--- config.mk ---
export PLATFORM = asap7
export DESIGN_NAME = pcmcia_io_spi
export DESIGN_NICKNAME = d
export VERILOG_FILES = /design/src/rtl/pcmcia_io_spi.sv
export SDC_FILE = /design/constraint.sdc
export NUM_CORES = 1
export LEC_CHECK = 0
export BUFFER_PORTS_ARGS = -buffer_cell BUFx2_ASAP7_75t_R
export CORE_AREA = 1.2 1.2 13.8 14
export CORNER = TC
export CTS_BUF_LIST = BUFx2_ASAP7_75t_R BUFx4_ASAP7_75t_R BUFx8_ASAP7_75t_R
export CTS_CLUSTER_SIZE = 30
export DETAILED_ROUTE_END_ITERATION = 16
export DIE_AREA = 0 0 15 15.2
export HOLD_SLACK_MARGIN = 6.0
export PLACE_DENSITY = 0.39
export SETUP_SLACK_MARGIN = 2.0
export SLEW_MARGIN = 20
export SYNTH_ARGS = -nofsm -noshare
export SYNTH_HDL_FRONTEND = slang
export SYNTH_SLANG_ARGS = --single-unit
export TNS_END_PERCENT = 30
--- constraint.sdc ---
# times in ps, capacitances in fF
create_clock -name clk_52 -period 330 [get_ports clk_52]
set_clock_uncertainty 10 [all_clocks]
set_input_delay 49.5 -clock clk_52 [delete_from_list [all_inputs] [get_ports clk_52]]
set_output_delay 49.5 -clock clk_52 [all_outputs]
set_load 0.5 [all_outputs]
--- src/rtl/pcmcia_io_spi.sv ---
`timescale 1ns/1ps
// pcmcia_io_spi: PCMCIA I/O-space register block driving a mode-0, MSB-first SPI master.
// Latency: reads are combinational; a host write takes effect SYNC_STAGES+1 clk_52 edges after IOWR falls;
//          a byte transfer keeps BUSY high for 16*(DIV+1) cycles. Backpressure: none; a DATA write while BUSY
//          is dropped and flagged in OVR.
//
// Ports: clk_52/RESET (async, active high); host side D_in, D_out, A, IOWR, IORD, CE1, CONFIGURED, DDIR;
//        SPI side SS, SCLK, MOSI, MISO; INT (device interrupt in), IREQ_N (card interrupt out).
// Optional feature macro: SPI_IRQ_EN -- makes CTRL.IE writable and drives IREQ_N from IE & (DONE | INT_ACTIVE).
//   Without it, IE reads 0 and IREQ_N is tied high.
module pcmcia_io_spi #(
  parameter int SYNC_STAGES = 2
) (
  input  logic       clk_52,
  input  logic       RESET,
  input  logic [7:0] D_in,
  output logic [7:0] D_out,
  input  logic [3:0] A,
  input  logic       IOWR,
  input  logic       IORD,
  input  logic       CE1,
  input  logic       CONFIGURED,
  output logic       DDIR,
  output logic       SS,
  output logic       SCLK,
  output logic       MOSI,
  input  logic       MISO,
  input  logic       INT,
  output logic       IREQ_N
);

  typedef enum logic [1:0] {
    ST_IDLE = 2'd0,
    ST_LOW  = 2'd1,
    ST_HIGH = 2'd2
  } state_t;

  // ---------------------------------------------------------------------------
  // Strobe / interrupt synchronisers (reset to the inactive level, 1)
  // ---------------------------------------------------------------------------
  logic [SYNC_STAGES-1:0] iowr_sync_q;
  logic [SYNC_STAGES-1:0] iord_sync_q;
  logic [SYNC_STAGES-1:0] int_sync_q;
  logic                   iowr_prev_q;
  logic                   iord_prev_q;
  logic                   rd_data_q;

  logic       iowr_s;
  logic       iord_s;
  logic       int_act;
  logic       sel;
  logic [1:0] idx;
  logic       wr_evt;
  logic       wr_ok;
  logic       rd_fall;
  logic       rd_rise;

  assign iowr_s  = iowr_sync_q[SYNC_STAGES-1];
  assign iord_s  = iord_sync_q[SYNC_STAGES-1];
  assign int_act = ~int_sync_q[SYNC_STAGES-1];

  assign sel = ~CE1 & CONFIGURED & (A[3:2] == 2'b00);
  assign idx = A[1:0];

  // One write event per strobe: the first cycle the synchronised IOWR is low.
  assign wr_evt  = iowr_prev_q & ~iowr_s;
  assign wr_ok   = wr_evt & sel;
  assign rd_fall = iord_prev_q & ~iord_s;
  assign rd_rise = ~iord_prev_q & iord_s;

  always_ff @(posedge clk_52 or posedge RESET) begin
    if (RESET) begin
      iowr_sync_q <= '1;
      iord_sync_q <= '1;
      int_sync_q  <= '1;
      iowr_prev_q <= 1'b1;
      iord_prev_q <= 1'b1;
      rd_data_q   <= 1'b0;
    end else begin
      iowr_sync_q <= {iowr_sync_q[SYNC_STAGES-2:0], IOWR};
      iord_sync_q <= {iord_sync_q[SYNC_STAGES-2:0], IORD};
      int_sync_q  <= {int_sync_q[SYNC_STAGES-2:0], INT};
      iowr_prev_q <= iowr_s;
      iord_prev_q <= iord_s;
      // The address may already have moved on by the time the synchronised
      // strobe rises, so remember at the falling edge whether this read
      // targeted DATA.
      if (rd_fall) begin
        rd_data_q <= sel & (idx == 2'd0);
      end
    end
  end

  // ---------------------------------------------------------------------------
  // Registers and SPI engine
  // ---------------------------------------------------------------------------
  state_t     state_q, state_d;
  logic [3:0] cnt_q, cnt_d;
  logic [2:0] bitcnt_q, bitcnt_d;
  logic [7:0] shift_q, shift_d;   // TX byte; bit 7 is driven on MOSI
  logic [7:0] cap_q, cap_d;
  logic [7:0] rx_q, rx_d;
  logic       busy_q, busy_d;
  logic       ovr_q, ovr_d;
  logic       done_q, done_d;
  logic       ss_q, ss_d;
  logic [3:0] div_q, div_d;
  logic       start;
  logic       ie_rd;

  always_comb begin
    state_d  = state_q;
    cnt_d    = cnt_q;
    bitcnt_d = bitcnt_q;
    shift_d  = shift_q;
    cap_d    = cap_q;
    rx_d     = rx_q;
    busy_d   = busy_q;
    ovr_d    = ovr_q;
    done_d   = done_q;
    ss_d     = ss_q;
    div_d    = div_q;
    start    = 1'b0;

    if (wr_ok) begin
      case (idx)
        2'd0: begin
          if (busy_q) begin
            ovr_d = 1'b1;
          end else begin
            start = 1'b1;
          end
        end
        2'd1: begin
          if (D_in[1]) ovr_d  = 1'b0;
          if (D_in[2]) done_d = 1'b0;
        end
        2'd2: begin
          ss_d  = D_in[0];
          div_d = D_in[7:4];
        end
        default: ;
      endcase
    end

    if (rd_rise && rd_data_q) begin
      done_d = 1'b0;
    end

    // Engine evaluated last so a completing transfer's DONE wins over a clear.
    // Half-period ends on >= so a DIV lowered mid-transfer cannot strand the counter.
    case (state_q)
      ST_IDLE: begin
        if (start) begin
          shift_d  = D_in;
          busy_d   = 1'b1;
          bitcnt_d = 3'd0;
          cnt_d    = 4'd0;
          state_d  = ST_LOW;
        end
      end
      ST_LOW: begin
        if (cnt_q >= div_q) begin
          cnt_d   = 4'd0;
          cap_d   = {cap_q[6:0], MISO};
          state_d = ST_HIGH;
        end else begin
          cnt_d = cnt_q + 4'd1;
        end
      end
      ST_HIGH: begin
        if (cnt_q >= div_q) begin
          cnt_d = 4'd0;
          if (bitcnt_q == 3'd7) begin
            rx_d    = cap_q;
            busy_d  = 1'b0;
            done_d  = 1'b1;
            state_d = ST_IDLE;
          end else begin
            shift_d  = {shift_q[6:0], 1'b0};
            bitcnt_d = bitcnt_q + 3'd1;
            state_d  = ST_LOW;
          end
        end else begin
          cnt_d = cnt_q + 4'd1;
        end
      end
      default: begin
        state_d = ST_IDLE;
      end
    endcase
  end

  always_ff @(posedge clk_52 or posedge RESET) begin
    if (RESET) begin
      state_q  <= ST_IDLE;
      cnt_q    <= 4'd0;
      bitcnt_q <= 3'd0;
      shift_q  <= 8'h00;
      cap_q    <= 8'h00;
      rx_q     <= 8'h00;
      busy_q   <= 1'b0;
      ovr_q    <= 1'b0;
      done_q   <= 1'b0;
      ss_q     <= 1'b1;
      div_q    <= 4'd0;
    end else begin
      state_q  <= state_d;
      cnt_q    <= cnt_d;
      bitcnt_q <= bitcnt_d;
      shift_q  <= shift_d;
      cap_q    <= cap_d;
      rx_q     <= rx_d;
      busy_q   <= busy_d;
      ovr_q    <= ovr_d;
      done_q   <= done_d;
      ss_q     <= ss_d;
      div_q    <= div_d;
    end
  end

  // ---------------------------------------------------------------------------
  // Interrupt enable / request
  // ---------------------------------------------------------------------------
`ifdef SPI_IRQ_EN
  logic ie_q;
  logic irq_n_q;

  always_ff @(posedge clk_52 or posedge RESET) begin
    if (RESET) begin
      ie_q    <= 1'b0;
      irq_n_q <= 1'b1;
    end else begin
      if (wr_ok && (idx == 2'd2)) begin
        ie_q <= D_in[1];
      end
      irq_n_q <= ~(ie_q & (done_q | int_act));
    end
  end

  assign ie_rd  = ie_q;
  assign IREQ_N = irq_n_q;
`else
  assign ie_rd  = 1'b0;
  assign IREQ_N = 1'b1;
`endif

  // ---------------------------------------------------------------------------
  // Outputs
  // ---------------------------------------------------------------------------
  logic [7:0] rd_mux;

  always_comb begin
    rd_mux = 8'h00;
    case (idx)
      2'd0:    rd_mux = rx_q;
      2'd1:    rd_mux = {4'b0000, int_act, done_q, ovr_q, busy_q};
      2'd2:    rd_mux = {div_q, 2'b00, ie_rd, ss_q};
      default: rd_mux = 8'h00;
    endcase
  end

  assign DDIR  = sel & ~IORD;
  assign D_out = DDIR ? rd_mux : 8'h00;
  assign SS    = ss_q;
  assign SCLK  = (state_q == ST_HIGH);
  assign MOSI  = shift_q[7];

endmodule

======== After elaboration in Yosys (flattened, before gate mapping) ========
Index checks and enable logic that the tools add are counted.
operators by class
  add/sub/neg operators ................... 2
  $mul .................................... 0
  div/mod/pow operators ................... 0
  $lt $le $gt $ge ......................... 1
  equality and inequality tests ........... 12
  shift-type cells ........................ 0
  muxes and demuxes ....................... 35
  bitwise operators ....................... 14
  reductions and logical operators ........ 16
operator list
  cell                                                   number
  2-to-1 mux 8 bit                                       4
  one-hot mux 8 bit (3 select lines)                     1
  2-to-1 mux 1 bit                                       16
  one-hot mux 8 bit (2 select lines)                     1
  AND reduction 4 bit                                    3
  inequality test 2 bit, second input constant           5
  2-to-1 mux 3 bit                                       3
  bitwise AND 1 bit                                      8
  2-to-1 mux 4 bit                                       2
  one-hot mux 4 bit (2 select lines)                     1
  logical NOT 2 bit                                      3
  2-to-1 mux 2 bit                                       3
  NOT 1 bit                                              6
  one-hot mux 2 bit (3 select lines)                     1
  one-hot mux 3 bit (2 select lines)                     1
  AND reduction 2 bit                                    3
  AND reduction 3 bit                                    2
  nonzero test 2 bit                                     3
  adder 4 x 1 -> 4 bit, second input constant            1
  equality test 2 x 1 -> 1 bit, second input constant    2
  equality test 2 bit, second input constant             2
  >= comparator 4 bit                                    1
  inequality test 2 x 1 -> 1 bit, second input constant  2
  one-hot mux 1 bit (2 select lines)                     2
  4 further kinds                                        4
storage, ports and cells
  register bits after elaboration ......... 50
  latch bits .............................. 0
  memory bits (writable) .................. 0
  bits in read-only memories .............. 0
  input port bits ......................... 20
  output and inout port bits .............. 13
  logic and storage cells ................. 97
  memories kept ........................... 0

======== Longest topological paths before layout ========
Gate-level depths: netlist of the first run.
  depth in word-level cells ............... 9
  mapped depth ............................ 9
  mapped depth without buffers ............ 7

======== Worst setup path before layout of the first run ========
Ideal clock, no wire load.
  path kind ............................... register to register
  start ................................... register state_q[1]
  end ..................................... register bitcnt_q[2]
  setup time .............................. 28.2 ps
  data arrival time ....................... 280.6 ps
  required time ........................... 291.8 ps
  path slack .............................. 11.2 ps
  cell stages (with the launch flop) ...... 9
  buffers on the path ..................... 2
  period minus slack after synthesis ...... 318.8 ps
  cells stage by stage .................... DFFASRHQNx1 > BUFx6f > INVx3 > OA211x2 > OA211x2 > OR4x2 > BUFx6f > OR3x1 > AOI22x1
between the ends
  cells in the longest elaborated chain, start to end .. 3
  elaborated cells on any way between the ends .. 8
  those cells by class .................... eq/ne: 4; mux: 1; reduce/logical: 3
ends and longest elaborated chain
  what                                                                  line  source
  from (decl)                                                           97    state_t state_q, state_d;
  from (signal assigned)                                                208   state_q <= state_d;
  equality test 2 bit or logical NOT 2 bit (tied branches)              152   case (state_q)
  inequality test 2 bit (no source line), or another cell as far along  -
  AND reduction 4 bit (no source line)                                  -
  to (signal assigned)                                                  210   bitcnt_q <= bitcnt_d;
  to (decl)                                                             99    logic [2:0] bitcnt_q, bitcnt_d;
Several ways; a longest one is shown, not always the timed one.
A chain may end at the register's enable or synchronous reset.

======== Final worst setup path of the first run ========
  start ................................... register cnt_q[1]
  end ..................................... register shift_q[1]
between the ends
  cells in the longest elaborated chain, start to end .. 3
ends and longest elaborated chain
  what                                             line  source
  from (decl)                                      98    logic [3:0] cnt_q, cnt_d;
  from (signal assigned)                           209   cnt_q <= cnt_d;
  >= comparator 4 bit                              172   if (cnt_q >= div_q) begin
  inequality test 2 x 1 -> 1 bit (no source line)  -
  AND reduction 4 bit (no source line)             -
  to (signal assigned)                             211   shift_q <= shift_d;
  to (decl)                                        100   logic [7:0] shift_q, shift_d;
Every way passes these cells.

==> results.yml, run 1 <==
run_status:
  run_status: "complete, no violations"
placed_design:
  io_buffers: 31
  place_congestion: 0.5423
  placed_cell_area_sq_um: 47.24
  place_hpwl_um: 665.8
  dpl.cell_count: 451
synth:
  synth_cell_types: 35
  synth_area_per_cell_sq_um: 0.1478
  synth-seq-cells: 50
  syn-cell-area_sq_um: 38.87
  yosysSeqAreaShare_pct: 48.76
  yosys_most_used_dff: "DFFASRHQNx1"
  yosysTopAreaCell: "DFFASRHQNx1"
  synth_area_leaders: "DFFASRHQNx1 49%, OA21x2 6.6%, AOI21x1 6.3%"
  yosysWarnings: 1
  synth_top_cell_area_share_pct: 48.76
  synth.most_common_cell: "DFFASRHQNx1"
  synthCells: 263
  synthTopCellsByCount: "50 x DFFASRHQNx1, 31 x INVx1, 25 x OA21x2"
  ys_async_sr_fraction_pct: 100.0
setup_path:
  cp-startpoint: "cnt_q[1]"
  crit_type: "reg -> reg"
  slowest_delay_ps: 82
  crit_path_start_kind: "register"
  worstPathCellList: "OA211x2, OA211x2, OR4x2, BUFx3, OA21x2, AOI21x1"
  crit_family: "compound AO/OA/AOI/OAI gates"
  crit_top_cell: "OA211x2"
  cp_slowest_cell: "DFFASRHQNx1"
  path_depth: 6
  critPathMaxFanout: 8
  worst-r2r-cell-count: 6
  rrSetupSlack_ps: 17
  worstPathRequired_ps: 365
  worst_r2r_endpoint: "shift_q[1]"
  worst-path-buf-inv: 1
  cp.arrival_ps: 348
  endpoint: "shift_q[1]"
  regToRegStartpoint: "cnt_q[1]"
  end_kind: "register"
power_and_ir_drop:
  vdd_drop_max_v: 0.002499
  seqPwrFrac_pct: 46.0
  power.density_nw_per_um2: 11460
  p_sw_uw: 206.6
  swShare_pct: 36.67
  power.share.clock_pct: 16.5
  power.internal_uw: 356.8
  comb_power_share_pct: 37.5
  leakage_nw: 35.78
sta:
  relSlewSlack_pct: 57.82
  slew_violations: 0
  max_freq_ghz: 3.192
  worstMarginPinSlew_ps: 135.0
  hold_ws_ps: 11.34
  final.setup.tns_ps: 0
  post-route-period-util_pct: 94.95
  layout_min_cycle_time_ps: 313.3
  setup_viol: 0
  rsz0062_at_grt: "false"
  hold_viol_final: 0
detailed_routing:
  route.detailed.drc: 0
  avgRoutedWirePerCell_um: 1.861
  via_per_inst: 5.922
  routed_wl_um: 884
  drt_iter0_markers: 68
  vias: 2813
  drt_pass1_iterations: 4
  postRouteAntennaNets: 0
global_route:
  grt_usage_pct: 4.916
  grt-ovfl-total: 0
  grt_pass1_wl_mm: 1.387
  grt_pass1_vias: 2682
  grt_max_degree: 25
die:
  dieHeight_um: 15.20
  ios: 33
  rows: 46
  dieArea_sq_um: 228.0
  core_area_sq_um: 155.6
  die_x_um: 15
  start_util_pct: 24.98
final_layout:
  syn_to_final_growth_pct: 26.52
  drive_gt1_share_pct: 36.81
  fin_nets: 402
  design_area_sq_um: 49.18
  insertedDiodeCount: 0
  layout.cells.non_filler: 475
clock_tree:
  cts_max_level: 2
  root_buffer: "BUFx4"
  cts_tree: "built"
  cts_buffers: 5
  cts.sinks: 50
  clk_pin_slew_worst_paths_ps: 28
  cts.path.max_buffers: 2
  worstSkewPairLatency_ps: 61
  postCtsSetupRepairBufs: 0
flow_run:
  maxCapViolCount: 0
worst_hold_path:
  hold_depth: 3
  hp-class: "in -> reg"
==> layout make-up <==
type | instances | area [sq um]
fill | 790 | 106.4
sequential | 50 | 18.95
multi-input combinational | 167 | 17.19
timing repair buffer | 74 | 5.876
tap | 92 | 2.683
tie | 51 | 2.231
inverter | 33 | 1.502
clock buffer | 6 | 0.5832
clock inverter | 2 | 0.1604
==> through the flow <==
| stage | setup slack, ps | power (mW) | util [%] |
|---|---|---|---|
| 6_report | 16.67 | 0.5634 | 31.61 |
| 5_1_grt | 5.270 | 0.5905 | 31.61 |
| 4_1_cts | 9.234 | 0.5700 | 31.49 |
| 3_5_place_dp | 6.173 | 0.4739 | 30.36 |
| 3_3_place_gp | 7.063 | 0.4744 | 30.36 |
| 2_1_floorplan | 11.19 | 0.4245 | - |
==> logic make-up (layout without fill, tap and decap cells) <==
family / Yosys count / in the layout / synth area share (%)
AOI/OAI and AO/OA: 89 / 89 / 25.28
buffers and inverters: 45 / 115 / 6.902
DFF: 50 / 50 / 48.76
other: 1 / 51 / 0.1125
and+or+nand+nor: 78 / 78 / 18.94
==> worst min-delay path by stage <==
stage | from | end | slack [ps]
4_1_cts | D_in[3] | shift_q[3] | 6
6_report | INT | int_sync_q[0] | 11
2_1_floorplan | INT | int_sync_q[0] | 29
5_1_grt | INT | int_sync_q[0] | 7
3_5_place_dp | iowr_sync_q[0] | iowr_sync_q[1] | 37
3_3_place_gp | iowr_sync_q[0] | iowr_sync_q[1] | 37
==> sequential cells by signal, summed over array words and instances, names as in the netlist <==
| name | cells |
|---|---|
| iord_sync_q | 2 |
| iowr_sync_q | 2 |
| cnt_q | 4 |
| rx_q | 8 |
| rd_data_q | 1 |
| div_q | 4 |
| ovr_q | 1 |
| state_q | 2 |
| iord_prev_q | 1 |
| iowr_prev_q | 1 |
| done_q | 1 |
| int_sync_q | 2 |
| SS | 1 |
| cap_q | 8 |
| bitcnt_q | 3 |
| shift_q | 8 |
| busy_q | 1 |
==> timing repair <==
| action | CTS | global route |
|---|---|---|
| endpoints found under the setup margin | 0 | 1 |
| hold endpoints to repair | 15 | 2 |
| hold buffers | 14 | 2 |
| gates resized for setup | 0 | 1 |
==> worst reg2reg max path, delay by kind of cell, from the launching register on <==
family | cells | stage delay [ps]
AOI/OAI and AO/OA | 4 | 113
DFF | 1 | 82
and+or+nand+nor | 1 | 61
buffers and inverters | 1 | 32
==> cell usage in the layout (no fill, tap or decap), drive strengths merged, types with 5 or more instances in the layout <==
cell        n
OR4         6
DFFASRHQN  50
OA211      11
OAI21       6
AOI21      21
TIEHI      51
AO21       17
OR3         9
OA21       25
AND2        9
AND3        5
NAND2      22
NOR2       14
BUF        80
INV        35
OR2         6
==> power by group through the flow <==
stage | logic, mW | registers [mW] | clock network (mW)
finish | 0.211 | 0.259 | 0.0930
global route | 0.223 | 0.264 | 0.103
CTS | 0.213 | 0.260 | 0.0974
detailed placement | 0.209 | 0.265 | 0
global placement | 0.209 | 0.266 | 0
floorplan | 0.159 | 0.266 | 0
==> metal layers <==
metal,up-vias,wire [um],track usage (%)
M5,0,25,1.608
M2,1626,396,11.63
M1,1082,-,-
M6,0,0,0
M3,82,419,9.252
M4,23,42,1.557
M7,-,0,0
Note: power is estimated with default switching activity, not from simulation.
==> run 2, diff against run 1 <==
CORE_AREA = 0.8 0.8 13.4 13.6   (was 1.2 1.2 13.8 14)
DIE_AREA = 0 0 14.2 14.4   (was 0 0 15 15.2)
==> run 2 against run 1 <==
Against the previous run: cell area grew 0.36%; setup slack worse by 2.2 ps; sequential power is essentially flat; power is 0.68% lower; maximum frequency shrank 0.71%; register-to-register slack lost 2 ps; critical path type unchanged; critical endpoint is now state_q[0]; largest power group unchanged.
==> results.yml, run 2 (synthesis results as in run 1) <==
die:
  start_util_pct: 24.34
  die_x_um: 14.20
  dieHeight_um: 14.40
  ios: 33
  core_area_sq_um: 159.7
  rows: 47
  dieArea_sq_um: 204.5
final_layout:
  multi_input_area_sq_um: 17.19
  syn_to_final_growth_pct: 26.97
  fin_util_pct: 30.91
  reg_top3: "cap_q (8), rx_q (8), shift_q (8)"
  seqCellArea_sq_um: 18.95
  insertedDiodeCount: 0
  drive_gt1_share_pct: 36.32
  final_common_cell: "TIEHIx1"
  nFillCells: 789
  mostFrequentLayoutCells: "51 x TIEHIx1, 50 x DFFASRHQNx1, 47 x BUFx2, 30 x INVx1, 25 x OA21x2"
  fin_nets: 399
clock_tree:
  cts_buffers: 5
  worstSkewPairLatency_ps: 61
  cts.sinks: 50
  cts_tree: "built"
  cts_max_level: 2
  clk_pin_slew_worst_paths_ps: 29
  root_buffer: "BUFx4"
  cts.path.max_buffers: 2
placed_design:
  place_hpwl_um: 642.9
  io_buffers: 31
  place_congestion: 0.5379
setup_path:
  worstPathRequired_ps: 364
  end_kind: "register"
  regToRegStartpoint: "state_q[1]"
  crit_path_start_kind: "register"
  critPathMaxFanout: 11
  cp.arrival_ps: 350
  cp-startpoint: "state_q[1]"
  crit_type: "reg -> reg"
sta:
  final.setup.tns_ps: 0
  setup_viol: 0
  rsz0062_at_grt: "false"
  worstMarginPinSlew_ps: 106.4
  relSlewSlack_pct: 66.76
  slew_violations: 0
  post-route-period-util_pct: 95.63
  layout_min_cycle_time_ps: 315.6
  max_freq_ghz: 3.169
  hold_ws_ps: 8.871
  hold_viol_final: 0
power_and_ir_drop:
  leakage_nw: 35.76
  power.density_nw_per_um2: 11340
  vdd_drop_max_v: 0.002996
detailed_routing:
  vias: 2801
  via_per_inst: 5.909
  postRouteAntennaNets: 0
  drt_pass1_iterations: 2
  routed_wl_um: 864
  route.detailed.drc: 0
  drt_iter0_markers: 58
  avgRoutedWirePerCell_um: 1.823
flow_run:
  maxCapViolCount: 0
global_route:
  grt-ovfl-total: 0
  grt_max_degree: 21
  grt_pass1_wl_mm: 1.360
  grt_usage_pct: 5.448
  grt_pass1_vias: 2627
worst_hold_path:
  hp-class: "in -> reg"
  hp-start: "IOWR"
run_status:
  run_status: "complete, no violations"
run 2: cell count changes in the layout (fill, tap and decap cells not counted):
cell          change
BUFx3             -6
BUFx2             -1
INVx5             -1
CKINVDCx5p33      +1
BUFx6f            +3
INVx2             +1
run 2: stage by stage:
stage	instance area [sq um]	worst slack, ps	power (mW)	instances
floorplan	41.06	11.19	0.4245	313
global placement	47.21	3.081	0.4700	450
detailed placement	47.21	1.715	0.4685	450
CTS	49.18	9.725	0.5653	472
global route	49.35	2.678	0.5863	474
finish	49.35	14.43	0.5596	474
run 2: final timing paths:
check | cells past startpoint | end | slack (ps)
worst max-delay path | 6 | state_q[0] | 14
worst min-delay path | 3 | iowr_sync_q[0] | 9
worst max register to register | 6 | state_q[0] | 14
worst min register to register | 1 | iowr_sync_q[1] | 36
max in group asynchronous | 4 | iord_prev_q | 214
min in group asynchronous | 3 | cap_q[2] | 9
run 2: area by class of cell:
type	count	area share [%]
well taps	94	5.554
inverters	33	3.043
repair buffers	71	11.73
clock inverters	3	0.8863
clock buffers	5	1.034
tie cells	51	4.520
flip-flops and latches	50	38.40
multi-input cells	167	34.83
run 2: power breakdown:
part	internal, mW	switching (mW)
sequential	0.217	0.0406
combinational	0.102	0.105
clock	0.0316	0.0625
total	0.351	0.208
run 2: layer usage:
layer / up-vias / global-route usage [%] / wire length, um
M1: 1076 / - / -
M2: 1625 / 12.89 / 382
M3: 79 / 10.38 / 416
M4: 21 / 1.848 / 42
M5: 0 / 1.606 / 22
M6: 0 / 0 / 0
M7: - / 0 / 0
run 2: worst max-delay path, stage by stage (launching register included):
cell and delay [ps]:
DFFASRHQNx1 71, INVx3 14, OA211x2 39, OA211x2 37, OR4x2 67, NOR2x2 32
OR2x6 29
run 2: repair_timing:
| item | in CTS | in global routing |
|---|---|---|
| setup endpoints to repair | 0 | 1 |
| hold endpoints to repair | 27 | 2 |
| resized for setup | 0 | 1 |
| setup buffers | 0 | 0 |
| hold buffers | 14 | 2 |
==> run 3, diff against run 2 <==
==> constraint.sdc (replaced) <==
# times in ps, capacitances in fF
create_clock -name clk_52 -period 330 [get_ports clk_52]
set_clock_uncertainty 10 [all_clocks]
set_input_delay 33 -clock clk_52 [delete_from_list [all_inputs] [get_ports clk_52]]
set_output_delay 33 -clock clk_52 [all_outputs]
set_load 0.5 [all_outputs]
==> run 3 against run 2 <==
Against the previous run: sequential share of layout area decreased by 0.18 points; combinational power barely moved; critical path type unchanged; largest cell class unchanged; critical endpoint is now shift_q[6]; highest routed layer unchanged; hold slack got worse by 1.4 ps.
==> results.yml, run 3 (synthesis results as in run 1) <==
sta:
  setup_viol: 0
  post-route-period-util_pct: 95.88
  rsz0062_at_grt: "false"
  max_freq_ghz: 3.160
  final.setup.tns_ps: 0
  layout_setup_ws_ps: 13.59
  hold_viol_final: 0
  worstMarginPinSlew_ps: 156.3
  relSlewSlack_pct: 51.15
  layout_min_cycle_time_ps: 316.4
  slew_violations: 0
power_and_ir_drop:
  p_sw_uw: 206.8
  power.density_nw_per_um2: 11460
  power.share.clock_pct: 17.7
  leakage_nw: 35.63
  vdd_drop_max_v: 0.002346
  swShare_pct: 36.37
  power.internal_uw: 361.6
  comb_power_share_pct: 37.1
  seqPwrFrac_pct: 45.3
global_route:
  grt_pass1_vias: 2736
  grt_max_degree: 31
  grt-ovfl-total: 0
  grt_pass1_wl_mm: 1.390
  grt_usage_pct: 5.594
detailed_routing:
  vias: 2844
  avgRoutedWirePerCell_um: 1.816
  m2Wirelength_um: 376
  via_per_inst: 5.888
  dr_wl_m3_um: 421
  route.detailed.drc: 0
  drt_iter0_markers: 57
  routed_wl_um: 877
  top_layer: "M5"
  wl_m4_um: 54
  postRouteAntennaNets: 0
  drt_pass1_iterations: 4
setup_path:
  worstPathRequired_ps: 362
  crit_path_start_kind: "register"
  regToRegStartpoint: "state_q[1]"
  crit_top_cell: "OA211x2"
  crit_type: "reg -> reg"
  worst-r2r-cell-count: 7
  worstPathCellList: "INVx3, OA211x2, OA211x2, OR4x2, BUFx3, OR3x1, OAI21x1"
  worst_r2r_endpoint: "shift_q[6]"
  rrSetupSlack_ps: 14
  cp.arrival_ps: 348
  end_kind: "register"
  critPathMaxFanout: 9
  slowest_delay_ps: 70
  cp-startpoint: "state_q[1]"
  cp_slowest_cell: "DFFASRHQNx1"
final_layout:
  mostFrequentLayoutCells: "59 x BUFx2, 51 x TIEHIx1, 50 x DFFASRHQNx1, 30 x INVx1, 25 x OA21x2"
  drive_gt1_share_pct: 37.79
  insertedDiodeCount: 0
  final_common_cell: "BUFx2"
  reg_top3: "cap_q (8), rx_q (8), shift_q (8)"
  syn_to_final_growth_pct: 27.57
  fin_nets: 408
clock_tree:
  root_buffer: "BUFx4"
  worstSkewPairLatency_ps: 60
  cts.path.max_buffers: 2
  clk_pin_slew_worst_paths_ps: 28
  cts_buffers: 5
  cts.sinks: 50
  postCtsSetupRepairBufs: 0
  cts_tree: "built"
  cts_max_level: 2
die:
  ios: 33
  core_area_sq_um: 159.7
  start_util_pct: 24.34
  dieHeight_um: 14.40
  die_x_um: 14.20
  rows: 47
  dieArea_sq_um: 204.5
placed_design:
  place_congestion: 0.5279
  place_hpwl_um: 650.6
  pre_cts_ws_ps: 12.77
  io_buffers: 31
flow_run:
  maxCapViolCount: 0
worst_hold_path:
  hp-class: "in -> async"
run_status:
  run_status: "complete, no violations"
[run 3: how the worst max path moves through the flow]
stage,end,cells after the start
2_1_floorplan,bitcnt_q[2],8
3_3_place_gp,shift_q[7],8
3_5_place_dp,shift_q[6],8
4_1_cts,shift_q[6],7
5_1_grt,shift_q[4],7
6_report,shift_q[6],7
[run 3: area by class of cell]
type	count	area, sq um
fill	800	110.1
timing repair buffer	80	6.138
multi-input combinational	167	17.19
clock inverter	2	0.1458
tie	51	2.231
clock buffer	6	0.6853
sequential	50	18.95
tap	94	2.741
inverter	33	1.502
[run 3: per-stage QoR]
stage          hold WS, ps  util (%)  instances  power [mW]  area, sq um
6_report             7.438     31.06        483      0.5684        49.59
5_1_grt              6.667     31.06        483      0.5954        49.59
3_3_place_gp         28.35     29.26        447      0.4709        46.71
4_1_cts              6.784     31.01        482      0.5749        49.51
3_5_place_dp         28.47     29.26        447      0.4692        46.71
2_1_floorplan        12.62         -        313      0.4245        41.06
[run 3: layer usage]
layer | track usage, % | vias to the layer above
M5 | 1.686 | 0
M1 | - | 1094
M2 | 13.00 | 1622
M3 | 10.69 | 105
M7 | 0 | -
M6 | 0 | 0
M4 | 2.066 | 23
[run 3: critical path: cells and delay by family, from the launching register on]
family	cells	cell delay (ps)
compound gates	3	85
simple gates	2	86
buf+inv	2	45
flops	1	70
[run 3: repair_timing]
item | 4_1_cts | 5_1_grt
hold buffers | 27 | 1
hold endpoints to repair | 34 | 1
resized for setup | 0 | 0
[run 3: power groups by stage]
| stage | Sequential, mW | Combinational, mW | Clock [mW] |
|---|---|---|---|
| floorplan | 0.266 | 0.159 | 0 |
| global placement | 0.264 | 0.207 | 0 |
| detailed placement | 0.263 | 0.206 | 0 |
| CTS | 0.258 | 0.212 | 0.105 |
| global route | 0.262 | 0.223 | 0.110 |
| finish | 0.257 | 0.211 | 0.100 |
